`src/rtl/color_pkg.sv`:
```
// Shared colour codes, controller states and RGB444 field positions used by the
// colour filter and by parcel_color_ctrl.
package color_pkg;

    typedef enum logic [2:0] {
        COL_NONE  = 3'd0,
        COL_RED   = 3'd1,
        COL_GREEN = 3'd2,
        COL_BLUE  = 3'd3
    } color_t;

    typedef enum logic [1:0] {
        ST_IDLE,
        ST_ACCUM,
        ST_DECIDE
    } ctrl_state_t;

    localparam int R_MSB = 11;
    localparam int R_LSB = 8;
    localparam int G_MSB = 7;
    localparam int G_LSB = 4;
    localparam int B_MSB = 3;
    localparam int B_LSB = 0;

    // Codes 4..7 have no colour meaning downstream and collapse to "none".
    function automatic color_t sanitize_color(input logic [2:0] code);
        color_t c;
        case (code)
            3'd1:    c = COL_RED;
            3'd2:    c = COL_GREEN;
            3'd3:    c = COL_BLUE;
            default: c = COL_NONE;
        endcase
        return c;
    endfunction

endpackage

```
`src/rtl/parcel_color_ctrl_pixel_classifier.sv`:
```
// Combinational dominance test of one RGB444 pixel; at most one of the
// {red,green,blue} hit bits can be set.
module pixel_classifier
    import color_pkg::*;
#(
    parameter int MARGIN    = 2,
    parameter int MIN_LEVEL = 4
) (
    input  logic [11:0] i_pixel,
    input  logic        i_valid,
    output logic [2:0]  o_hit
);

    localparam logic [4:0] MARGIN_5 = 5'(MARGIN);
    localparam logic [4:0] LEVEL_5  = 5'(MIN_LEVEL);

    logic [4:0] w_r;
    logic [4:0] w_g;
    logic [4:0] w_b;

    // Widened to 5 bits so channel + MARGIN cannot wrap past 15.
    assign w_r = {1'b0, i_pixel[R_MSB:R_LSB]};
    assign w_g = {1'b0, i_pixel[G_MSB:G_LSB]};
    assign w_b = {1'b0, i_pixel[B_MSB:B_LSB]};

    assign o_hit[2] = i_valid && (w_r >= LEVEL_5) && (w_r > w_g + MARGIN_5) && (w_r > w_b + MARGIN_5);
    assign o_hit[1] = i_valid && (w_g >= LEVEL_5) && (w_g > w_r + MARGIN_5) && (w_g > w_b + MARGIN_5);
    assign o_hit[0] = i_valid && (w_b >= LEVEL_5) && (w_b > w_r + MARGIN_5) && (w_b > w_g + MARGIN_5);

endmodule

```
`src/rtl/parcel_color_ctrl.sv`:
```
// Frame-synchronous chooser of the parcel colour code: counts dominant pixels per
// frame, debounces the winner across frames and honours a frame-sampled override.
module parcel_color_ctrl
    import color_pkg::*;
#(
    parameter int CNT_W          = 19,
    parameter int MARGIN         = 2,
    parameter int MIN_LEVEL      = 4,
    parameter int MIN_PIXELS     = 1024,
    parameter int CONFIRM_FRAMES = 2
) (
    input  logic        clk,
    input  logic        rst_n,
    input  logic [11:0] pixel_in,
    input  logic        in_ready,
    input  logic        frame_start,
    input  logic        frame_end,
    input  logic        cfg_override_en,
    input  logic [2:0]  cfg_color,
    output logic [2:0]  parcel_color,
    output logic        decision_valid,
    output logic        frame_abort
);

    localparam int                CONF_W   = $clog2(CONFIRM_FRAMES + 1);
    localparam logic [CONF_W-1:0] CONF_MAX = CONF_W'(CONFIRM_FRAMES);
    localparam logic [CNT_W:0]    MIN_PX   = (CNT_W + 1)'(MIN_PIXELS);
    localparam logic [CNT_W-1:0]  CNT_MAX  = '1;

    ctrl_state_t       r_state;
    ctrl_state_t       w_next_state;
    logic [CNT_W-1:0]  r_cnt [0:2];
    logic [2:0]        w_hit;
    color_t            w_winner;
    logic [CNT_W-1:0]  w_max;
    logic [CONF_W-1:0] w_confirm;
    color_t            r_parcel;
    color_t            r_candidate;
    logic [CONF_W-1:0] r_confirm;
    logic              r_latched;
    logic              r_decision_valid;
    logic              r_frame_abort;

    pixel_classifier #(
        .MARGIN   (MARGIN),
        .MIN_LEVEL(MIN_LEVEL)
    ) u_classifier (
        .i_pixel(pixel_in),
        .i_valid(in_ready),
        .o_hit  (w_hit)
    );

    always_ff @(posedge clk or negedge rst_n) begin
        if (!rst_n) begin
            r_state <= ST_IDLE;
        end else begin
            r_state <= w_next_state;
        end
    end

    always_comb begin
        w_next_state = r_state;
        case (r_state)
            ST_IDLE:   if (frame_start) w_next_state = frame_end ? ST_DECIDE : ST_ACCUM;
            ST_ACCUM:  if (frame_end) w_next_state = ST_DECIDE;
            ST_DECIDE: w_next_state = frame_start ? (frame_end ? ST_DECIDE : ST_ACCUM) : ST_IDLE;
            default:   w_next_state = ST_IDLE;
        endcase
    end

    // Index 0/1/2 = red/green/blue; hit bits arrive as {red,green,blue}.
    always_ff @(posedge clk or negedge rst_n) begin
        if (!rst_n) begin
            for (int k = 0; k < 3; k++) r_cnt[k] <= '0;
        end else begin
            for (int k = 0; k < 3; k++) begin
                if (frame_start)
                    r_cnt[k] <= CNT_W'(w_hit[2-k]);
                else if (r_state == ST_ACCUM && w_hit[2-k] && r_cnt[k] != CNT_MAX)
                    r_cnt[k] <= r_cnt[k] + 1'b1;
            end
        end
    end

    // Strict '>' keeps ties with the lower colour code.
    always_comb begin
        w_winner = COL_RED;
        w_max    = r_cnt[0];
        if (r_cnt[1] > w_max) begin
            w_winner = COL_GREEN;
            w_max    = r_cnt[1];
        end
        if (r_cnt[2] > w_max) begin
            w_winner = COL_BLUE;
            w_max    = r_cnt[2];
        end
        if ({1'b0, w_max} < MIN_PX) w_winner = COL_NONE;
    end

    always_comb begin
        w_confirm = CONF_W'(1);
        if (w_winner == r_candidate)
            w_confirm = (r_confirm == CONF_MAX) ? CONF_MAX : r_confirm + 1'b1;
    end

    // An override on a frame_start cycle takes precedence over a coincident decision.
    always_ff @(posedge clk or negedge rst_n) begin
        if (!rst_n) begin
            r_parcel         <= COL_NONE;
            r_candidate      <= COL_NONE;
            r_confirm        <= '0;
            r_latched        <= 1'b0;
            r_decision_valid <= 1'b0;
            r_frame_abort    <= 1'b0;
        end else begin
            r_decision_valid <= (r_state == ST_DECIDE);
            r_frame_abort    <= (r_state == ST_ACCUM) && frame_start;
            if (frame_start && cfg_override_en) begin
                r_parcel    <= sanitize_color(cfg_color);
                r_latched   <= 1'b1;
                r_candidate <= COL_NONE;
                r_confirm   <= '0;
            end else begin
                if (frame_start) r_latched <= 1'b0;
                if (r_state == ST_DECIDE) begin
                    r_candidate <= w_winner;
                    r_confirm   <= w_confirm;
                    if (w_confirm == CONF_MAX && !r_latched) r_parcel <= w_winner;
                end else if (r_state == ST_ACCUM && frame_start) begin
                    r_confirm <= '0;
                end
            end
        end
    end

    assign parcel_color   = r_parcel;
    assign decision_valid = r_decision_valid;
    assign frame_abort    = r_frame_abort;

endmodule

```
`config.mk`:
```
export PLATFORM = asap7
export DESIGN_NAME = parcel_color_ctrl
export DESIGN_NICKNAME = d
export VERILOG_FILES = /design/src/rtl/color_pkg.sv /design/src/rtl/parcel_color_ctrl_pixel_classifier.sv /design/src/rtl/parcel_color_ctrl.sv
export SDC_FILE = /design/constraint.sdc
export NUM_CORES = 1
export LEC_CHECK = 0
export BUFFER_PORTS_ARGS = -buffer_cell BUFx2_ASAP7_75t_R
export CORE_MARGIN = 2.5
export CORE_UTILIZATION = 45
export CORNER = BC
export DETAILED_ROUTE_END_ITERATION = 10
export GPL_TIMING_DRIVEN = 1
export PLACE_DENSITY = 0.76
export SYNTH_ARGS = -nofsm -noshare
export SYNTH_HDL_FRONTEND = slang
export SYNTH_SLANG_ARGS = --single-unit
```
`constraint.sdc`:
```
# times in ps, capacitances in fF
create_clock -name clk -period 445 [get_ports clk]
set_clock_uncertainty 15 [all_clocks]
set_input_delay 66.75 -clock clk [delete_from_list [all_inputs] [get_ports clk]]
set_output_delay 66.75 -clock clk [all_outputs]
set_load 1 [all_outputs]
```
`asap7_excerpts/config.mk`:
```
# From asap7/config.mk (excerpt)
# The design's config.mk overrides what is set with ?=.
export DONT_USE_CELLS          = *x1p*_ASAP7* *xp*_ASAP7*
export DONT_USE_CELLS          += SDF* ICG*
export MIN_ROUTING_LAYER       ?= M2
export MIN_CLK_ROUTING_LAYER   ?= M4
export MAX_ROUTING_LAYER       ?= M7
```
`asap7_excerpts/tech.lef`:
```
# From asap7/lef/asap7_tech_1x_201209.lef (excerpt)
LAYER M2
  TYPE ROUTING ;
  DIRECTION HORIZONTAL ;
  WIDTH 0.018 ;
  PITCH 0.045 0.036 ;
END M2
LAYER M3
  TYPE ROUTING ;
  DIRECTION VERTICAL ;
  PITCH 0.036 ;
  WIDTH 0.018 ;
END M3
LAYER M4
  TYPE ROUTING ;
  DIRECTION HORIZONTAL ;
  PITCH 0.048 ;
  WIDTH 0.024 ;
END M4
LAYER M5
  TYPE ROUTING ;
  DIRECTION VERTICAL ;
  PITCH 0.048 ;
  WIDTH 0.024 ;
END M5
LAYER M6
  TYPE ROUTING ;
  DIRECTION HORIZONTAL ;
  PITCH 0.064 ;
  WIDTH 0.032 ;
END M6
LAYER M7
  TYPE ROUTING ;
  DIRECTION VERTICAL ;
  PITCH 0.064 ;
  WIDTH 0.032 ;
  TYPE ROUTING ;
  DIRECTION VERTICAL ;
END M7
# From asap7/lef/asap7sc7p5t_28_R_1x_220121a.lef (excerpt)
SITE asap7sc7p5t
  CLASS CORE ;
  SIZE 0.054 BY 0.270 ;
END asap7sc7p5t
```
`asap7_excerpts/setRC.tcl`:
```
# From asap7/setRC.tcl (excerpt)
# Resistance in kohm and capacitance in fF, per um of wire. Final timing uses extracted values instead.
set_layer_rc -layer M2 -resistance 4.62311E-02 -capacitance 1.84542E-01
set_layer_rc -layer M3 -resistance 3.63251E-02 -capacitance 1.53955E-01
set_layer_rc -layer M4 -resistance 2.03083E-02 -capacitance 1.89434E-01
set_layer_rc -layer M5 -resistance 1.93005E-02 -capacitance 1.71593E-01
set_layer_rc -layer M6 -resistance 1.18619E-02 -capacitance 1.76146E-01
set_layer_rc -layer M7 -resistance 1.25311E-02 -capacitance 1.47030E-01
set_wire_rc -signal -resistance 3.23151E-02 -capacitance 1.73323E-01
set_wire_rc -clock -resistance 5.13971E-02 -capacitance 1.44549E-01
```
`asap7_excerpts/cells.lib`:
```
/* Parts of the Liberty data used for synthesis and timing (excerpt, values as in the source). It
   holds, for a selection of cell families, the type with the most total area after synthesis of run
   1. It also covers part of the worst setup path after synthesis of run 1. Some of that path's arcs
   have their delay table, with only the index points near the path's slews and loads. Where several
   tables fit an arc's edges, the slowest sets its delay; tables that set no delay on this path are
   left out. All files have the units and conditions of the first. Everything else is left out. */
/* asap7/lib/NLDM/asap7sc7p5t_AO_RVT_FF_nldm_211120.lib.gz */
library (asap7sc7p5t_AO_RVT_FF_nldm_211120) {
  delay_model : table_lookup;
  capacitive_load_unit (1,ff);
  leakage_power_unit : "1pW";
  time_unit : "1ps";
  voltage_unit : "1V";
  nom_temperature : 0;
  nom_voltage : 0.77;
  operating_conditions (PVT_0P77V_0C) {
    process : 1;
    temperature : 0;
    voltage : 0.77;
  }
  lu_table_template (delay_template_7x7_x1) {
    variable_1 : input_net_transition;
    variable_2 : total_output_net_capacitance;
  }
  cell (AO21x1_ASAP7_75t_R) {
    area : 0.08748;
    pin (Y) {
      direction : output;
      function : "(A1 * A2) + (B)";
      max_capacitance : 46.08;
      timing () {
        related_pin : "A1";
        timing_sense : positive_unate;
        timing_type : combinational;
        cell_fall (delay_template_7x7_x1) {
          index_1 ("10, 20, 40, 80");
          index_2 ("0.72, 1.44");
          values ( \
            "15.7496, 17.9323", \
            "18.6259, 20.8265", \
            "22.8343, 25.0844", \
            "28.8652, 31.261" \
          );
        }
      }
    }
    pin (A1) {
      direction : input;
      capacitance : 0.620008;
      rise_capacitance : 0.620008;
      fall_capacitance : 0.611597;
    }
    pin (A2) {
      direction : input;
      capacitance : 0.634173;
      rise_capacitance : 0.634173;
      fall_capacitance : 0.634001;
    }
    pin (B) {
      direction : input;
      capacitance : 0.634463;
      rise_capacitance : 0.626818;
      fall_capacitance : 0.634463;
    }
  }
}
/* asap7/lib/NLDM/asap7sc7p5t_INVBUF_RVT_FF_nldm_220122.lib.gz */
library (asap7sc7p5t_INVBUF_RVT_FF_nldm_211120) {
  lu_table_template (delay_template_7x7_x1) {
    variable_1 : input_net_transition;
    variable_2 : total_output_net_capacitance;
  }
  cell (BUFx4f_ASAP7_75t_R) {
    area : 0.11664;
    pin (Y) {
      direction : output;
      function : "A";
      max_capacitance : 184.32;
      timing () {
        related_pin : "A";
        timing_sense : positive_unate;
        timing_type : combinational;
        cell_fall (delay_template_7x7_x1) {
          index_1 ("10, 20, 40");
          index_2 ("2.88, 5.76, 11.52");
          values ( \
            "14.5053, 16.6978, 20.4654", \
            "17.5658, 19.7144, 23.497", \
            "22.1217, 24.4244, 28.3201" \
          );
        }
      }
    }
    pin (A) {
      direction : input;
      capacitance : 1.08995;
      rise_capacitance : 1.08995;
      fall_capacitance : 1.08939;
    }
  }
}
/* asap7/lib/NLDM/asap7sc7p5t_OA_RVT_FF_nldm_211120.lib.gz */
library (asap7sc7p5t_OA_RVT_FF_nldm_211120) {
  lu_table_template (delay_template_7x7_x1) {
    variable_1 : input_net_transition;
    variable_2 : total_output_net_capacitance;
  }
  cell (OA211x2_ASAP7_75t_R) {
    area : 0.11664;
    pin (Y) {
      direction : output;
      function : "(A1 * B * C) + (A2 * B * C)";
      max_capacitance : 92.16;
      timing () {
        related_pin : "C";
        timing_sense : positive_unate;
        timing_type : combinational;
        when : "(A1 * A2 * B)";
        cell_fall (delay_template_7x7_x1) {
          index_1 ("10, 20, 40");
          index_2 ("1.44, 2.88, 5.76");
          values ( \
            "28.6706, 31.5883, 36.2155", \
            "31.9513, 34.8739, 39.486", \
            "39.046, 41.9706, 46.5695" \
          );
        }
      }
    }
    pin (A1) {
      direction : input;
      capacitance : 0.541166;
      rise_capacitance : 0.536639;
      fall_capacitance : 0.541166;
    }
    pin (A2) {
      direction : input;
      capacitance : 0.570419;
      rise_capacitance : 0.570067;
      fall_capacitance : 0.570419;
    }
    pin (B) {
      direction : input;
      capacitance : 0.437017;
      rise_capacitance : 0.437017;
      fall_capacitance : 0.430291;
    }
    pin (C) {
      direction : input;
      capacitance : 0.447261;
      rise_capacitance : 0.447261;
      fall_capacitance : 0.439142;
    }
  }
}
/* asap7/lib/NLDM/asap7sc7p5t_SIMPLE_RVT_FF_nldm_211120.lib.gz */
library (asap7sc7p5t_SIMPLE_RVT_FF_nldm_250407) {
  lu_table_template (delay_template_7x7) {
    variable_1 : input_net_transition;
    variable_2 : total_output_net_capacitance;
  }
  cell (AND3x1_ASAP7_75t_R) {
    area : 0.08748;
    cell_leakage_power : 64.4823;
    leakage_power () {
      value : 64.4823;
    }
    pin (Y) {
      direction : output;
      function : "(A * B * C)";
      max_capacitance : 46.08;
    }
    pin (A) {
      direction : input;
      capacitance : 0.653322;
      rise_capacitance : 0.652422;
      fall_capacitance : 0.653322;
    }
    pin (B) {
      direction : input;
      capacitance : 0.612447;
      rise_capacitance : 0.612447;
      fall_capacitance : 0.601276;
    }
    pin (C) {
      direction : input;
      capacitance : 0.645417;
      rise_capacitance : 0.645417;
      fall_capacitance : 0.633478;
    }
  }
  cell (OR5x1_ASAP7_75t_R) {
    area : 0.11664;
    pin (Y) {
      direction : output;
      function : "(A) + (B) + (C) + (D) + (E)";
      max_capacitance : 46.08;
      timing () {
        related_pin : "A";
        timing_sense : positive_unate;
        timing_type : combinational;
        cell_fall (delay_template_7x7) {
          index_1 ("10, 20");
          index_2 ("1.44, 2.88, 5.76");
          values ( \
            "29.002, 34.1527, 42.6577", \
            "31.511, 36.6507, 45.1517" \
          );
        }
      }
      timing () {
        related_pin : "C";
        timing_sense : positive_unate;
        timing_type : combinational;
        cell_fall (delay_template_7x7) {
          index_1 ("5, 10, 20");
          index_2 ("2.88, 5.76");
          values ( \
            "38.0693, 46.563", \
            "39.0094, 47.5047", \
            "40.7989, 49.2955" \
          );
        }
      }
    }
    pin (A) {
      direction : input;
      capacitance : 0.56734;
      rise_capacitance : 0.56734;
      fall_capacitance : 0.565436;
    }
    pin (B) {
      direction : input;
      capacitance : 0.522478;
      rise_capacitance : 0.511084;
      fall_capacitance : 0.522478;
    }
    pin (C) {
      direction : input;
      capacitance : 0.520474;
      rise_capacitance : 0.508527;
      fall_capacitance : 0.520474;
    }
    pin (D) {
      direction : input;
      capacitance : 0.52088;
      rise_capacitance : 0.508005;
      fall_capacitance : 0.52088;
    }
    pin (E) {
      direction : input;
      capacitance : 0.561649;
      rise_capacitance : 0.547954;
      fall_capacitance : 0.561649;
    }
  }
  cell (XNOR2x2_ASAP7_75t_R) {
    area : 0.16038;
    cell_leakage_power : 154.365;
    leakage_power () {
      value : 154.365;
    }
    pin (Y) {
      direction : output;
      function : "(A * B) + (!A * !B)";
      max_capacitance : 92.16;
    }
    pin (A) {
      direction : input;
      capacitance : 1.08224;
      rise_capacitance : 1.07583;
      fall_capacitance : 1.08224;
    }
    pin (B) {
      direction : input;
      capacitance : 1.01434;
      rise_capacitance : 1.01434;
      fall_capacitance : 0.918217;
    }
  }
  cell (XOR2x2_ASAP7_75t_R) {
    area : 0.16038;
    pin (Y) {
      direction : output;
      function : "(A * !B) + (!A * B)";
      max_capacitance : 92.16;
      timing () {
        related_pin : "A";
        timing_sense : positive_unate;
        timing_type : combinational;
        when : "!B";
        cell_fall (delay_template_7x7) {
          index_1 ("5, 10, 20, 40");
          index_2 ("1.44, 2.88");
          values ( \
            "18.7489, 21.3266", \
            "20.2846, 22.86", \
            "23.4707, 26.0325", \
            "28.8609, 31.5017" \
          );
        }
      }
    }
    pin (A) {
      direction : input;
      capacitance : 0.995826;
      rise_capacitance : 0.918719;
      fall_capacitance : 0.995826;
    }
    pin (B) {
      direction : input;
      capacitance : 1.08174;
      rise_capacitance : 1.08174;
      fall_capacitance : 1.0752;
    }
  }
}
/* asap7/lib/NLDM/asap7sc7p5t_SEQ_RVT_FF_nldm_220123.lib */
library (asap7sc7p5t_SEQ_RVT_FF_nldm_220123) {
  lu_table_template (delay_template_7x7) {
    variable_1 : input_net_transition;
    variable_2 : total_output_net_capacitance;
  }
  cell (DFFASRHQNx1_ASAP7_75t_R) {
    area : 0.37908;
    leakage_power () {
      value : 190.671;
    }
    pin (QN) {
      direction : output;
      function : "IQN";
      max_capacitance : 46.08;
      timing () {
        related_pin : "CLK";
        timing_sense : non_unate;
        timing_type : rising_edge;
        cell_fall (delay_template_7x7) {
          index_1 ("5, 10");
          index_2 ("0.72, 1.44");
          values ( \
            "36.5224, 40.4407", \
            "38.0546, 41.9779" \
          );
        }
      }
    }
    pin (CLK) {
      direction : input;
      capacitance : 0.503152;
      rise_capacitance : 0.503152;
      fall_capacitance : 0.502958;
    }
    pin (D) {
      direction : input;
      capacitance : 0.623429;
      rise_capacitance : 0.623429;
      fall_capacitance : 0.620511;
    }
    pin (RESETN) {
      direction : input;
      capacitance : 0.802909;
      rise_capacitance : 0.802909;
      fall_capacitance : 0.800303;
    }
    pin (SETN) {
      direction : input;
      capacitance : 1.16446;
      rise_capacitance : 1.16211;
      fall_capacitance : 1.16446;
    }
    ff (IQN,IQNN) {
      clear : "!SETN";
      clocked_on : "CLK";
      next_state : "!D";
      preset : "!RESETN";
    }
  }
}
```
# == After elaboration in Yosys (flattened, before gate mapping) ==
# Index checks and enable logic that the tools add are counted.
# totals
ff_bits,70
output_inout_bits,5
# classes
n_mux,29
magnitude_cmp,12
add_sub_neg,7
eq_ne,13
n_reduce_logical,29
# op_table
op,n
two-way mux 19 bit,8
"adder 19 x 1 -> 19 bit, second input constant",3
"inequality test 19 bit, second input constant",3
> comparator 19 bit,2
> comparator 4 x 5 -> 1 bit,6
two-way mux 3 bit,7
two-way mux 2 bit,10
"< comparator 19 x 11 -> 1 bit, second input constant",1
logical AND 1 bit,18
"adder 4 x 2 -> 5 bit, second input constant",3
">= comparator 4 x 3 -> 1 bit, second input constant",3
case mux 2 bit (3 select lines),2
nonzero test 2 bit,6
"== test 2 bit, second input constant",3
"== test 3 x 2 -> 1 bit, second input constant",2
"inequality test 2 bit, second input constant",2
AND reduction 2 bit,2
"== test 3 x 1 -> 1 bit, second input constant",1
== test 3 bit,1
nonzero test 3 bit,1
"adder 2 x 1 -> 2 bit, second input constant",1
"== test 2 x 1 -> 1 bit, second input constant",1
zero test 2 bit,1
two-way mux 1 bit,2
zero test 1 bit,1

# == Depth between registers and ports, before layout ==
# Gate-level depths: netlist of run 1.
# depth
word_depth,13
mapped_depth,17
depth_no_buf,15

# == Hierarchy ==
# A second synthesis of run 1 with hierarchy kept.
# hier_totals
cells_unflattened,681
hier_area_um2,86.722
# by_module_without_submodules
module,seq_area_each_um2,n_inst,area_per_inst_um2,cells_each
parcel_color_ctrl,25.777,1,78.601,602
pixel_classifier,0.000,1,8.121,79

# == Worst setup path after synthesis of run 1 ==
# Ideal clock, no wire load.
# synth_path
path_type,register to register
from,reg r_cnt[45] (netlist name)
to,reg r_confirm[0]
setup_time_ps,15.5
path_stages_with_launch,18
t_arrival_ps,446.6
synth_period_minus_slack_ps,477.1
slack_ps,-32.1
path_cell_list,DFFASRHQNx1 BUFx6f XOR2x2 OR4x1 OR5x1 OR5x1 OA21x2 BUFx4f OA211x2 OR2x2 OR5x1 AOI221x1 OA31x2 OAI21x1 OA211x2 OR4x2 AO21x1 AOI22x1
# synth_between
elab_chain_cells,10
elab_cells_between_ends,12
classes_between,order compare: 3; eq/ne: 1; mux: 8
# synth_rtl
element,line,text
start: declaration,parcel_color_ctrl.sv:32,logic [CNT_W-1:0] r_cnt [0:2];
start signal: indexed assignment,parcel_color_ctrl.sv:78,r_cnt[k] <= CNT_W'(w_hit[2-k]);
start signal: indexed assignment,parcel_color_ctrl.sv:80,r_cnt[k] <= r_cnt[k] + 1'b1;
> comparator 19 bit,parcel_color_ctrl.sv:89,if (r_cnt[1] > w_max) begin
two-way mux 19 bit,parcel_color_ctrl.sv:89,
> comparator 19 bit,parcel_color_ctrl.sv:93,if (r_cnt[2] > w_max) begin
two-way mux 19 bit,parcel_color_ctrl.sv:93,
< comparator 19 x 11 -> 1 bit,parcel_color_ctrl.sv:97,"if ({1'b0, w_max} < MIN_PX) w_winner = COL_NONE;"
two-way mux 3 bit (*),parcel_color_ctrl.sv:97,
== test 3 bit (*),parcel_color_ctrl.sv:102,if (w_winner == r_candidate)
two-way mux 2 bit (*),parcel_color_ctrl.sv:102,
two-way mux 2 bit (*),parcel_color_ctrl.sv:125,if (r_state == ST_DECIDE) begin
two-way mux 2 bit (*),parcel_color_ctrl.sv:118,if (frame_start && cfg_override_en) begin
end signal: assignment,parcel_color_ctrl.sv:127,r_confirm <= w_confirm;
end: declaration,parcel_color_ctrl.sv:39,logic [CONF_W-1:0] r_confirm;
# Every way passes the cells marked *; elsewhere a longest branch is shown, timed or not.
# A chain may end at the register's enable or synchronous reset.

# == Final worst setup path of run 1 ==
# layout_path
from,reg r_cnt[26] (netlist name)
to,"reg r_parcel[1], in the netlist parcel_color[1]"
# layout_between
elab_chain_cells,12
elab_cells_between_ends,17
classes_between,order compare: 3; eq/ne: 2; mux: 9; reduce/logical: 3
# layout_rtl
element,line,text
> comparator 19 bit,parcel_color_ctrl.sv:89,
two-way mux 19 bit,parcel_color_ctrl.sv:89,
> comparator 19 bit,parcel_color_ctrl.sv:93,
two-way mux 19 bit,parcel_color_ctrl.sv:93,
< comparator 19 x 11 -> 1 bit,parcel_color_ctrl.sv:97,
two-way mux 3 bit (*),parcel_color_ctrl.sv:97,
== test 3 bit,parcel_color_ctrl.sv:102,
two-way mux 2 bit,parcel_color_ctrl.sv:102,
== test 2 bit,parcel_color_ctrl.sv:128,if (w_confirm == CONF_MAX && !r_latched) r_parcel <= w_winner;
logical AND 1 bit,parcel_color_ctrl.sv:128,
nonzero test 2 bit (no source line),-,
AND reduction 2 bit (no source line),-,
end signal: assignment,parcel_color_ctrl.sv:119,r_parcel <= sanitize_color(cfg_color);
end signal: assignment,parcel_color_ctrl.sv:128,
end: declaration,parcel_color_ctrl.sv:37,color_t r_parcel;
# Every way passes the cells marked *; elsewhere a longest branch is shown, timed or not. The select of a mux whose other input is x is not followed.

# == Use of the excerpt's cells after synthesis of run 1 ==
# synth_cells_by_type
lib_cell,n,area_um2
DFFASRHQNx1,68,25.777
AND3x1,59,5.161
XNOR2x2,28,4.491
AO21x1,45,3.937
XOR2x2,13,2.085
OA211x2,17,1.983
OR5x1,12,1.400
BUFx4f,2,0.233
types not in the excerpt (33),453,42.122
total,697,87.188

# == Cell delays on the worst setup path before layout of run 1 ==
# Ideal clock, no wire load.
# synth_launch
path_type,register to register
launch_clock_arrival_ps,0.0
# synth_path_arcs
lib_cell,arc,edge_in_out,in_slew_ps,output_load_fF,arc_delay_ps
DFFASRHQNx1,CLK to QN,rise to fall,0.0,1.33,38.3
BUFx6f,A to Y,fall to fall,18.3,7.80,18.5
XOR2x2,A to Y,fall to fall,10.3,0.61,18.9
OR4x1,C to Y,fall to fall,6.5,2.05,30.2
OR5x1,A to Y,fall to fall,16.7,2.40,34.1
OR5x1,B to Y,fall to fall,20.2,2.01,35.9
OA21x2,B to Y,fall to fall,18.2,4.52,21.0
BUFx4f,A to Y,fall to fall,15.7,5.55,18.2
OA211x2,C to Y,fall to fall,10.4,0.57,27.1
OR2x2,B to Y,fall to fall,9.1,0.52,15.9
OR5x1,C to Y,fall to fall,5.8,3.02,38.6
AOI221x1,C to Y,fall to rise,23.3,0.97,14.6
OA31x2,A2 to Y,rise to rise,19.6,1.73,24.1
OAI21x1,A2 to Y,rise to fall,10.6,3.74,13.4
OA211x2,B to Y,fall to fall,22.1,0.61,29.4
OR4x2,C to Y,fall to fall,9.2,4.67,38.4
AO21x1,A1 to Y,fall to fall,20.6,1.10,19.9
AOI22x1,B1 to Y,fall to rise,9.2,0.62,10.1
# synth_path_end
t_arrival_ps,446.6
required_ps,414.5
slack_ps,-32.1

==> impl_summary.log, run 1 <==
[metrics] Core ar.: roughly 190 sq um
[metrics] maximum cell stage delay along the critical path: between 40 and 50 ps
[metrics] multi-input gate area in the final layout: ~54 sq um
[metrics] final standard cell count with taps included and fillers excluded: about 970
[metrics] clock transition time at the flip-flop clock pins of the worst setup and hold paths: between 15 and 20 ps
[metrics] filler cell count in the final layout: between 1k and 1.5k
[metrics] per-instance average area after synthesis: about 0.13 sq um
[metrics] net count reported at finish: 888
[metrics] post-route antenna net violation count: 0
[metrics] number of vias per cell after detailed routing: approximately 7
[metrics] total power: between 0.0005 and 0.0006 W
[metrics] combined flip-flop and latch cell area: approximately 26 sq um
[metrics] Most common cell on crit path: OR5x1_ASAP7_75t_R
[metrics] setup repair after global routing missed its margin: yes
[metrics] Remaining DRCs: 0
[metrics] number of warnings printed during yosys synthesis: 1
[metrics] violation count after the first detailed-route iteration: between 100 and 150
[metrics] ratio of cells with drive above 1 in the final layout: approximately two fifths
[metrics] CP Class: register to register
[metrics] Crit path buffers/inverters: 1
[metrics] CP Capture Type: register
[metrics] CTS tree: built
[metrics] Inserted Clock Buffers: 9
[metrics] effective utilization at floorplan: 46.5%
[metrics] Final HPWL DP: around 1500 um
[metrics] Routed M3 length: about 970 um
[metrics] Critical Path, Cell by Cell: XOR2x2, OR4x1, OR5x1, OR5x1, OA21x2, BUFx6f, AO21x1, OA211x2, OR5x1, AOI221x1, OA31x2, OAI21x1, OA211x2, OR4x2, AOI22x1, AO21x2
[metrics] arrival time at the worst endpoint: slightly below 500 ps
[metrics] required arrival time at the worst endpoint: roughly 470 ps
[metrics] horizontal die dimension: between 15 and 20 um
[metrics] M2 WL: between 700 and 800 um
[metrics] count of TritonRoute iterations in the first routing pass: 4
[metrics] number of buffers on the longest clock path: 2
[metrics] IR Drop Worst-Case VDD: between 1500 and 2000 uV
[metrics] Cell Count Post-Placement: approximately 950
[metrics] reported max-cap violation count: 0
[metrics] static leakage: roughly 68 nW
[metrics] Rel. slew slack: between 20 and 30%
[metrics] IO buf count: 24
[metrics] post-route minimum period: 469 ps
[metrics] most common cell after layout, fill and taps aside: BUFx3_ASAP7_75t_R
[metrics] Setup violations, final: 6
[metrics] synthesis-stage register bit count: 68
[metrics] weighted congestion at the end of routability-driven global placement: approximately 0.58
[metrics] largest driver fanout on the critical path: 7
[metrics] WHS: 14.4 ps
[metrics] wire length per cell: a little under 2 um
[metrics] highest metal layer with signal wires: M5
[metrics] standard-cell rows: 50
[metrics] residual overflow from global routing: 0
[metrics] global router's overall resource usage: between 6 and 7%
[metrics] buffer type at the clock tree root: BUFx4_ASAP7_75t_R
[metrics] number of global-route vias before repair: between 6k and 7k
[metrics] maximum level of the CTS H-tree: 3
[metrics] max-slew violation total from the final report: 0
[metrics] post-synthesis instance area: slightly below 90 sq um
[metrics] share of the clock period used by the worst path: 105%
[metrics] clock insertion delay at the later pin of the skew report: 48 ps
[metrics] status: complete, but fails checks
[metrics] routed wire length on M4: approximately 160 um
[metrics] cts hold-fix bufs: 0
[metrics] hold crit path type: input port to register
[metrics] Critical Path Start Type: register
[metrics] number of sinks handled by clock tree synthesis: 68
[metrics] CP top delay family: compound AO/OA/AOI/OAI gates
[metrics] Final WS setup: -23.8 ps
[metrics] number of ports placed on the die boundary: 26
[metrics] maximum number of pins on one net before global-route repair: 69
[metrics] Tightest Pin Transition: around 240 ps
[metrics] pwr dens: ~5200 nW/um^2
[metrics] highest achievable clock rate: 2.13 GHz
[metrics] first-pass GRT wire length: around 3000 um
[metrics] failing checks: setup timing
[metrics] area grow syn2layout: 18.5%
[metrics] Yosys cell types: between 40 and 50
[metrics] leading cell types in the layout, fill and taps excluded: BUFx3_ASAP7_75t_R (113), INVx1_ASAP7_75t_R (72), DFFASRHQNx1_ASAP7_75t_R (68), TIEHIx1_ASAP7_75t_R (68), AND3x1_ASAP7_75t_R (59)
[metrics] final hold violation count: 0
[metrics] Post-Syn Instances: 697
[metrics] sequential-to-total area share from yosys stat: between 20% and 30%
[metrics] total inserted antenna cells: 0
[metrics] final design utilization: between 50% and 60%
[metrics] slowest cell on the critical path: DFFASRHQNx1_ASAP7_75t_R
[metrics] Post-Place Setup Slack: -23.0 ps
[metrics] DIE AREA: 358 sq um
[metrics] final routed wirelength across all metal layers: around 1900 um
[metrics] overall die height: approximately 19 um
[metrics] total via count after detailed routing: 6902
==> metal layers <==
layer	vias to the layer above	track usage [%]
M2	3828	13.8
M6	0	0
M5	0	1.60
M7	-	0
M4	27	1.53
M3	325	13.1
M1	2722	-
==> final cells by class <==
class,count,area share (%)
inverters,72,3.05
clock buffers,11,1.19
well taps,100,2.82
clock inverters,5,0.409
multi-input cells,502,52.3
repair buffers,145,12.3
flip-flops and latches,68,25.0
tie cells,69,2.92
==> cell families after synthesis <==
family / count (synthesis) / synth area share [%]
flops: 68 / 29.6
fa+ha+maj: 11 / 1.66
buf+inv: 125 / 8.55
simple gates: 282 / 29.8
other cells: 2 / 0.100
xor+xnor: 41 / 7.54
compound gates: 168 / 22.8
==> flip-flops by register name (all words and copies together), names as in the netlist <==
signal / count
r_state: 2
r_cnt: 57
r_candidate: 2
decision_valid: 1
parcel_color: 2
r_confirm: 2
frame_abort: 1
r_latched: 1
==> path summary, 6_finish.rpt <==
path / to / cells after the start / startpoint / slack [ps]
max: parcel_color[1] / 16 / r_cnt[26] / -24
min: r_state[1] / 2 / frame_end / 14
max reg2reg: parcel_color[1] / 16 / r_cnt[26] / -24
min reg2reg: r_latched / 1 / r_latched / 24
max in group asynchronous: r_cnt[39] / 1 / rst_n / 320
min in group asynchronous: r_cnt[10] / 1 / rst_n / 49
==> timing repair <==
item                                    4_1_cts  5_1_grt
pin swaps                                     7        5
cloned                                        1        0
endpoints found under the setup margin        6        6
resized for setup                             7        1
setup buffers                                 5        2
==> worst reg2reg max path, stage delays in order, from the launching register on <==
cell and delay, ps:
DFFASRHQNx1_ASAP7_75t_R 47, XOR2x2_ASAP7_75t_R 22, OR4x1_ASAP7_75t_R 30, OR5x1_ASAP7_75t_R 33, OR5x1_ASAP7_75t_R 35, OA21x2_ASAP7_75t_R 20, BUFx6f_ASAP7_75t_R 17, AO21x1_ASAP7_75t_R 17
OA211x2_ASAP7_75t_R 27, OR5x1_ASAP7_75t_R 42, AOI221x1_ASAP7_75t_R 17, OA31x2_ASAP7_75t_R 24, OAI21x1_ASAP7_75t_R 12, OA211x2_ASAP7_75t_R 29, OR4x2_ASAP7_75t_R 36, AOI22x1_ASAP7_75t_R 14
AO21x2_ASAP7_75t_R 19
==> metrics by stage <==
stage          TNS (ps)  instance area (sq um)
6_report          -97.8                    103
3_3_place_gp      -67.4                    101
5_1_grt            -151                    103
2_1_floorplan      -113                   90.7
4_1_cts           -96.5                    103
3_5_place_dp      -93.8                    101
==> cells in the mapped netlist (all sizes together) <==
library cell,instances,area share [%]
AO222,1,0.20
OAI21,26,3.5
AOI211,4,0.80
NOR2,14,1.4
OA21,25,2.9
AOI22,10,1.7
AOI221,7,1.6
OAI22,1,0.17
AO32,5,0.67
OR2,26,2.6
OR3,37,3.7
AND3,59,5.9
AND5,3,0.40
INV,72,3.6
AO22,5,0.75
AO211,1,0.27
TIEHI,1,0.050
AO21,47,4.7
AOI21,5,0.67
NAND3,1,0.18
AND4,19,2.2
DFFASRHQN,68,30
XOR2,13,2.4
NOR3,4,0.74
OR5,12,1.6
NAND2,48,4.8
MAJ,11,1.7
AND2,43,4.3
XNOR2,28,5.2
OA211,17,2.3
OA31,2,0.50
OR4,16,1.9
BUF,53,4.9
OA22,2,0.33
TIELO,1,0.050
AO221,10,1.7
==> power breakdown <==
part	total, W	leakage (nW)	switching, W	internal [W]
logic	0.000229	59.8	0.000113	0.000116
clock network	0.000163	1.27	0.0000897	0.0000729
registers	0.000146	6.86	0.00000646	0.000139
total	0.000538	68.0	0.000209	0.000329
Power figures use the tool's default switching activity.
==> run 2, diff against run 1 <==
--- a/config.mk
+++ b/config.mk
@@ -5,13 +5,14 @@
 export SDC_FILE = /design/constraint.sdc
 export NUM_CORES = 1
 export LEC_CHECK = 0
+export ABC_AREA = 1
 export BUFFER_PORTS_ARGS = -buffer_cell BUFx2_ASAP7_75t_R
 export CORE_MARGIN = 2.5
 export CORE_UTILIZATION = 45
 export CORNER = BC
 export DETAILED_ROUTE_END_ITERATION = 10
 export GPL_TIMING_DRIVEN = 1
-export PLACE_DENSITY = 0.76
+export PLACE_DENSITY = 0.73
 export SYNTH_ARGS = -nofsm -noshare
 export SYNTH_HDL_FRONTEND = slang
 export SYNTH_SLANG_ARGS = --single-unit
==> constraint.sdc (replaced) <==
# times in ps, capacitances in fF
create_clock -name clk -period 550 [get_ports clk]
set_clock_uncertainty 15 [all_clocks]
set_input_delay 82.5 -clock clk [delete_from_list [all_inputs] [get_ports clk]]
set_output_delay 82.5 -clock clk [all_outputs]
set_load 1 [all_outputs]
==> impl_summary.log, run 2 <==
[metrics] status: completed
[metrics] terminating pin of the worst hold path: r_confirm[0]
[metrics] maximum number of pins on one net before global-route repair: between 60 and 70
[metrics] worst r2r src: r_cnt[23]
[metrics] final hold violation count: 0
[metrics] M2 WL: approximately 740 um
[metrics] Remaining DRCs: 0
[metrics] Core ar.: around 210 sq um
[metrics] violation count after the first detailed-route iteration: 120
[metrics] buffer type at the clock tree root: BUFx4_ASAP7_75t_R
[metrics] wire length per cell: around 1.9 um
[metrics] max-slew violation total from the final report: 0
[metrics] Tightest Pin Transition: around 240 ps
[metrics] relative contribution of sequential cells to total power: around a quarter
[metrics] clock insertion delay at the later pin of the skew report: 48 ps
[metrics] per-instance average area after synthesis: between 0.1 and 0.15 sq um
[metrics] post-synthesis instance area: 96.9 sq um
[metrics] number of global-route vias before repair: about 6.4k
[metrics] register ranked first by flip-flop count: r_cnt
[metrics] CP top delay family: simple AND/OR/NAND/NOR gates
[metrics] Register-to-Register Path Depth: 25
[metrics] worst reg2reg setup slack: 40 ps
[metrics] highest achievable clock rate: about 2.0 GHz
[metrics] reported max-cap violation count: 0
[metrics] cell types occupying the most area after synthesis: DFFASRHQNx1_ASAP7_75t_R (27%), NAND2x1_ASAP7_75t_R (9.5%), NOR2x1_ASAP7_75t_R (9.0%), OAI21x1_ASAP7_75t_R (6.5%), AOI21x1_ASAP7_75t_R (5.9%)
[metrics] part of the power in the clock network: approximately 33%
[metrics] Critical Path Start Type: register
[metrics] Rel. slew slack: 25.1%
[metrics] IO buf count: 24
[metrics] Final HPWL DP: ~1500 um
[metrics] CP Class: register to register
[metrics] effective utilization at floorplan: 46.4%
[metrics] net count reported at finish: a little over 900
[metrics] count of TritonRoute iterations in the first routing pass: 3
[metrics] pwr dens: ~4400 nW/um^2
[metrics] IR Drop Worst-Case VDD: 1500 uV
[metrics] share of the clock period used by the worst path: 92.8%
[metrics] Setup violations, final: 0
[metrics] Routed M3 length: about 930 um
[metrics] residual overflow from global routing: 0
[metrics] CTS tree: built
[metrics] Crit path buffers/inverters: 2
[metrics] maximum level of the CTS H-tree: 3
[metrics] maximum cell stage delay along the critical path: 63 ps
[metrics] post-CTS setup buffer count: 0
[metrics] total via count after detailed routing: 7091
[metrics] setup repair after global routing missed its margin: no
[metrics] ratio of cells with drive above 1 in the final layout: between 20% and 30%
[metrics] leading cell types in the layout, fill and taps excluded: INVx1_ASAP7_75t_R (120), NAND2x1_ASAP7_75t_R (105), NOR2x1_ASAP7_75t_R (100)
[metrics] final routed wirelength across all metal layers: 1920 um
[metrics] area share of the largest cell type after synthesis: 26.6%
[metrics] number of warnings printed during yosys synthesis: 1
[metrics] clock transition time at the flip-flop clock pins of the worst setup and hold paths: 18 ps
[metrics] Inserted Clock Buffers: 9
[metrics] switching share of total power: between 40% and 50%
[metrics] Worst Hold Path Cells: 1
[metrics] number of buffers on the longest clock path: 2
[metrics] Largest register FFs: 57
[metrics] static leakage: 62.0 nW
[metrics] arrival time at the worst endpoint: roughly 530 ps
[metrics] Reg2Reg Capture Point: parcel_color[0]
[metrics] routed wire length on M4: 224 um
[metrics] horizontal die dimension: just under 20 um
[metrics] total inserted antenna cells: 0
[metrics] CP Capture Type: register
[metrics] number of ports placed on the die boundary: 26
[metrics] overall die height: between 15 and 20 um
[metrics] largest driver fanout on the critical path: 31
[metrics] DIE AREA: between 300 and 400 sq um
[metrics] total internal power: 0.000274 W
[metrics] async set or reset register ratio after synthesis: 100%
[metrics] hold crit path type: register to register
[metrics] slowest cell on the critical path: DFFASRHQNx1_ASAP7_75t_R
[metrics] post-route minimum period: between 500 and 600 ps
[metrics] most instantiated library cell after synthesis: INVx1_ASAP7_75t_R
[metrics] top cell types by occurrence after synthesis: INVx1_ASAP7_75t_R (120), NAND2x1_ASAP7_75t_R (105), NOR2x1_ASAP7_75t_R (100)
[metrics] net switching power: approximately 0.00019 W
[metrics] standard-cell rows: between 50 and 60
[metrics] WHS: between 20 and 30 ps
[metrics] first-pass GRT wire length: just over 3000 um
[metrics] sequential-to-total area share from yosys stat: about a quarter
[metrics] post-route antenna net violation count: 0
[metrics] most common cell after layout, fill and taps aside: INVx1_ASAP7_75t_R
[metrics] number of sinks handled by clock tree synthesis: just under 70
[metrics] global router's overall resource usage: approximately 6%
[metrics] cell taking the most area after synthesis: DFFASRHQNx1_ASAP7_75t_R
[metrics] Post-Syn Instances: between 800 and 900
[metrics] Most common cell on crit path: NAND2x1_ASAP7_75t_R
[metrics] cts hold-fix bufs: 0
[metrics] required arrival time at the worst endpoint: 571 ps
[metrics] weighted congestion at the end of routability-driven global placement: approximately 0.57
[metrics] area grow syn2layout: 8.14%
[metrics] Yosys cell types: 40
[metrics] share of power burned in combinational logic: slightly above 40%
[metrics] synthesis-stage register bit count: 68
[metrics] total negative slack for setup checks: 0 ps
[metrics] startpoint of the tightest hold check path: r_confirm[0]
[metrics] Synth Flop Type: DFFASRHQNx1_ASAP7_75t_R
[metrics] post-cts resize count: 0
[metrics] number of vias per cell after detailed routing: 6.99
-- run 2: cell count changes in the layout (fill, tap and decap cells not counted), moves of 14 or more --
| cell | change |
|---|---|
| OAI21x1_ASAP7_75t_R | +28 |
| NOR2x1_ASAP7_75t_R | +86 |
| INVx1_ASAP7_75t_R | +48 |
| AND4x1_ASAP7_75t_R | -14 |
| XNOR2x2_ASAP7_75t_R | -23 |
| OR2x2_ASAP7_75t_R | -22 |
| OR3x1_ASAP7_75t_R | -36 |
| AOI21x1_ASAP7_75t_R | +44 |
| NAND2x1_ASAP7_75t_R | +59 |
| BUFx3_ASAP7_75t_R | -107 |
-- run 2: kinds of logic after synthesis --
logic type	share of synthesized area [%]
and+or+nand+nor	33.5
AOI/OAI and AO/OA	23.9
DFF	26.6
other	0.0903
buffers and inverters	8.56
xor gates and xnor gates	5.89
adders and majority gates	1.49
-- run 2: layer usage --
layer  global-route usage [%]  share of wire [%]
M6                          0                  0
M3                       12.0                 49
M4                       1.96                 12
M5                       1.05                1.0
M7                          0                  0
M2                       14.2                 39
-- run 2: worst register-to-register path: cells and delay by family, from the launching register on --
kind                      cells  stage delay (ps)
AOI/OAI and AO/OA             5               64
xor gates and xnor gates      2               52
buffers and inverters         2               59
DFF                           1               63
and+or+nand+nor              16              246
-- run 2: how the worst max path moves through the flow --
stage | startpoint | to | slack, ps | cells past startpoint
after floorplan | r_cnt[23] | parcel_color[0] | 106 | 24
after global placement | r_cnt[23] | parcel_color[1] | 67 | 25
after detailed placement | r_cnt[42] | parcel_color[0] | 64 | 25
after CTS | r_cnt[42] | parcel_color[1] | 61 | 26
after global routing | r_cnt[23] | parcel_color[0] | 36 | 25
final | r_cnt[23] | parcel_color[0] | 40 | 25
-- run 2: layout make-up --
| class | count | area [sq um] |
|---|---|---|
| inverter | 126 | 5.63 |
| clock buffer | 14 | 1.81 |
| fill | 1112 | 104 |
| multi-input combinational | 598 | 62.7 |
| tap | 106 | 3.09 |
| sequential | 68 | 25.8 |
| clock inverter | 2 | 0.160 |
| tie | 69 | 3.02 |
| timing repair buffer | 32 | 2.57 |
-- run 2: per-stage QoR --
step           util [%]  instances  total power [W]  area (sq um)  setup slack, ps
2_1_floorplan         -        891         0.000287          99.8              106
3_3_place_gp       49.3        999         0.000308           103             67.4
3_5_place_dp       49.3        999         0.000309           103             64.1
4_1_cts            50.2       1015         0.000462           105             61.0
5_1_grt            50.2       1015         0.000477           105             36.3
6_report           50.2       1015         0.000460           105             39.8
-- run 2: power groups by stage --
stage / Clock (W) / Combinational, W / Sequential, W
after CTS: 0.000156 / 0.000185 / 0.000121
final: 0.000153 / 0.000185 / 0.000121
after global placement: 0 / 0.000184 / 0.000124
after global routing: 0.000161 / 0.000194 / 0.000122
after floorplan: 0 / 0.000163 / 0.000124
after detailed placement: 0 / 0.000185 / 0.000124
==> run 3, diff against run 2 <==
--- a/config.mk
+++ b/config.mk
@@ -8,11 +8,11 @@
 export ABC_AREA = 1
 export BUFFER_PORTS_ARGS = -buffer_cell BUFx2_ASAP7_75t_R
 export CORE_MARGIN = 2.5
-export CORE_UTILIZATION = 45
+export CORE_UTILIZATION = 41
 export CORNER = BC
 export DETAILED_ROUTE_END_ITERATION = 10
 export GPL_TIMING_DRIVEN = 1
-export PLACE_DENSITY = 0.73
+export PLACE_DENSITY = 0.69
 export SYNTH_ARGS = -nofsm -noshare
 export SYNTH_HDL_FRONTEND = slang
 export SYNTH_SLANG_ARGS = --single-unit
==> impl_summary.log, run 3 (same netlist as run 2, synthesis figures left out) <==
[metrics] number of vias per cell after detailed routing: a little under 7
[metrics] wire length per cell: about 1.9 um
[metrics] switching share of total power: between 40 and 50%
[metrics] overall die height: about 20 um
[metrics] Cell Count Post-Placement: ~1k
[metrics] area grow syn2layout: 8.25%
[metrics] first-pass GRT wire length: approximately 3000 um
[metrics] total negative slack for setup checks: 0 ps
[metrics] post-cts resize count: 0
[metrics] ratio of cells with drive above 1 in the final layout: 21.0%
[metrics] buffer type at the clock tree root: BUFx4_ASAP7_75t_R
[metrics] register ranked first by flip-flop count: r_cnt
[metrics] setup repair after global routing missed its margin: no
[metrics] post-route antenna net violation count: 0
[metrics] DIE AREA: between 400 and 500 sq um
[metrics] clock transition time at the flip-flop clock pins of the worst setup and hold paths: 18 ps
[metrics] maximum cell stage delay along the critical path: a little over 60 ps
[metrics] status: completed
[metrics] Critical Path Start Type: register
[metrics] net switching power: 0.000184 W
[metrics] total inserted antenna cells: 0
[metrics] Final HPWL DP: 1500 um
[metrics] residual overflow from global routing: 0
[metrics] relative contribution of sequential cells to total power: 26.6%
[metrics] Inserted Clock Buffers: 9
[metrics] arrival time at the worst endpoint: ~520 ps
[metrics] filler cell count in the final layout: 1209
[metrics] pwr dens: roughly 4400 nW/um^2
[metrics] final standard cell count with taps included and fillers excluded: approximately 1k
[metrics] share of the clock period used by the worst path: between 90 and 100%
[metrics] static leakage: 61.8 nW
[metrics] hold crit path type: register to register
[metrics] net count reported at finish: 925
[metrics] count of TritonRoute iterations in the first routing pass: 4
[metrics] part of the power in the clock network: between 30% and 40%
[metrics] standard-cell rows: 56
[metrics] weighted congestion at the end of routability-driven global placement: approximately 0.57
[metrics] violation count after the first detailed-route iteration: ~140
[metrics] Rel. slew slack: between 20% and 30%
[metrics] maximum level of the CTS H-tree: 3
[metrics] maximum number of pins on one net before global-route repair: ~70
[metrics] number of global-route vias before repair: between 6k and 7k
[metrics] total internal power: roughly 0.00027 W
[metrics] total via count after detailed routing: about 7k
[metrics] number of buffers on the longest clock path: 2
[metrics] slowest cell on the critical path: DFFASRHQNx1_ASAP7_75t_R
[metrics] Remaining DRCs: 0
[metrics] largest driver fanout on the critical path: 14
[metrics] max-slew violation total from the final report: 0
[metrics] Largest register FFs: 57
[metrics] CP Class: register to register
[metrics] post-CTS setup buffer count: 0
[metrics] reported max-cap violation count: 0
[metrics] final routed wirelength across all metal layers: around 1900 um
[metrics] final hold violation count: 0
[metrics] most common cell after layout, fill and taps aside: INVx1_ASAP7_75t_R
[metrics] CP Capture Type: register
[metrics] Tightest Pin Transition: approximately 250 ps
[metrics] post-route minimum period: roughly 500 ps
[metrics] horizontal die dimension: between 20 and 25 um
[metrics] Most common cell on crit path: NAND2x1_ASAP7_75t_R
[metrics] Setup violations, final: 0
[metrics] global router's overall resource usage: 5.65%
[metrics] cts hold-fix bufs: 0
[metrics] number of sinks handled by clock tree synthesis: 68
[metrics] Core ar.: 231 sq um
[metrics] leading cell types in the layout, fill and taps excluded: INVx1_ASAP7_75t_R (120), NAND2x1_ASAP7_75t_R (105), NOR2x1_ASAP7_75t_R (100)
[metrics] IO buf count: 24
[metrics] number of ports placed on the die boundary: 26
[metrics] highest achievable clock rate: 1.98 GHz
[metrics] required arrival time at the worst endpoint: between 500 and 600 ps
[metrics] CTS tree: built
[metrics] share of power burned in combinational logic: between 40% and 50%
[metrics] clock insertion delay at the later pin of the skew report: 48 ps
[metrics] effective utilization at floorplan: about two fifths
[metrics] IR Drop Worst-Case VDD: between 1500 and 2000 uV
## run 3: routing by layer
| layer | wire length (um) | global-route usage (%) |
|---|---|---|
| M6 | 0 | 0 |
| M5 | 27 | 1.07 |
| M3 | 902 | 10.8 |
| M4 | 170 | 1.97 |
| M2 | 828 | 13.7 |
| M7 | 0 | 0 |
## run 3: power groups by stage
stage	registers, W	logic, W	clock network (W)
6_report	0.000121	0.000186	0.000149
5_1_grt	0.000122	0.000195	0.000156
4_1_cts	0.000121	0.000186	0.000151
3_5_place_dp	0.000124	0.000185	0
3_3_place_gp	0.000124	0.000185	0
2_1_floorplan	0.000124	0.000163	0
## run 3: final timing paths
path,slack (ps),cells after the start,endpoint,startpoint
worst min register to register,27,1,r_confirm[0],r_confirm[0]
worst max register to register,45,25,parcel_color[1],r_cnt[23]
worst min-delay path,27,1,r_confirm[0],r_confirm[0]
min in group asynchronous,64,1,r_cnt[26],rst_n
max in group asynchronous,401,1,frame_abort,rst_n
worst max-delay path,45,25,parcel_color[1],r_cnt[23]
## run 3: worst max-delay path, delay by kind of cell (launching register included)
family / cells / cell delay (ps)
DFF: 1 / 62
buffers and inverters: 3 / 77
xor gates and xnor gates: 1 / 27
and+or+nand+nor: 15 / 188
AOI/OAI and AO/OA: 6 / 109
## run 3: through the flow
| step | area [sq um] | total power, W | worst slack, ps | util (%) | hold WS (ps) |
|---|---|---|---|---|---|
| 6_report | 105 | 0.000456 | 44.6 | 45.4 | 26.9 |
| 5_1_grt | 105 | 0.000472 | 30.2 | 45.4 | 27.6 |
| 4_1_cts | 105 | 0.000458 | 51.7 | 45.4 | 27.1 |
| 3_5_place_dp | 103 | 0.000310 | 56.5 | 44.6 | 26.6 |
| 3_3_place_gp | 103 | 0.000309 | 61.3 | 44.6 | 25.9 |
| 2_1_floorplan | 99.8 | 0.000287 | 106 | - | 24.9 |
## run 3: cell type report
| class | instances | area, sq um | area share, % |
|---|---|---|---|
| clock buffer | 16 | 1.90 | 1.81 |
| multi-input combinational | 598 | 62.7 | 59.8 |
| tap | 112 | 3.27 | 3.11 |
| tie | 69 | 3.02 | 2.88 |
| inverter | 126 | 5.63 | 5.37 |
| sequential | 68 | 25.8 | 24.6 |
| timing repair buffer | 32 | 2.57 | 2.45 |
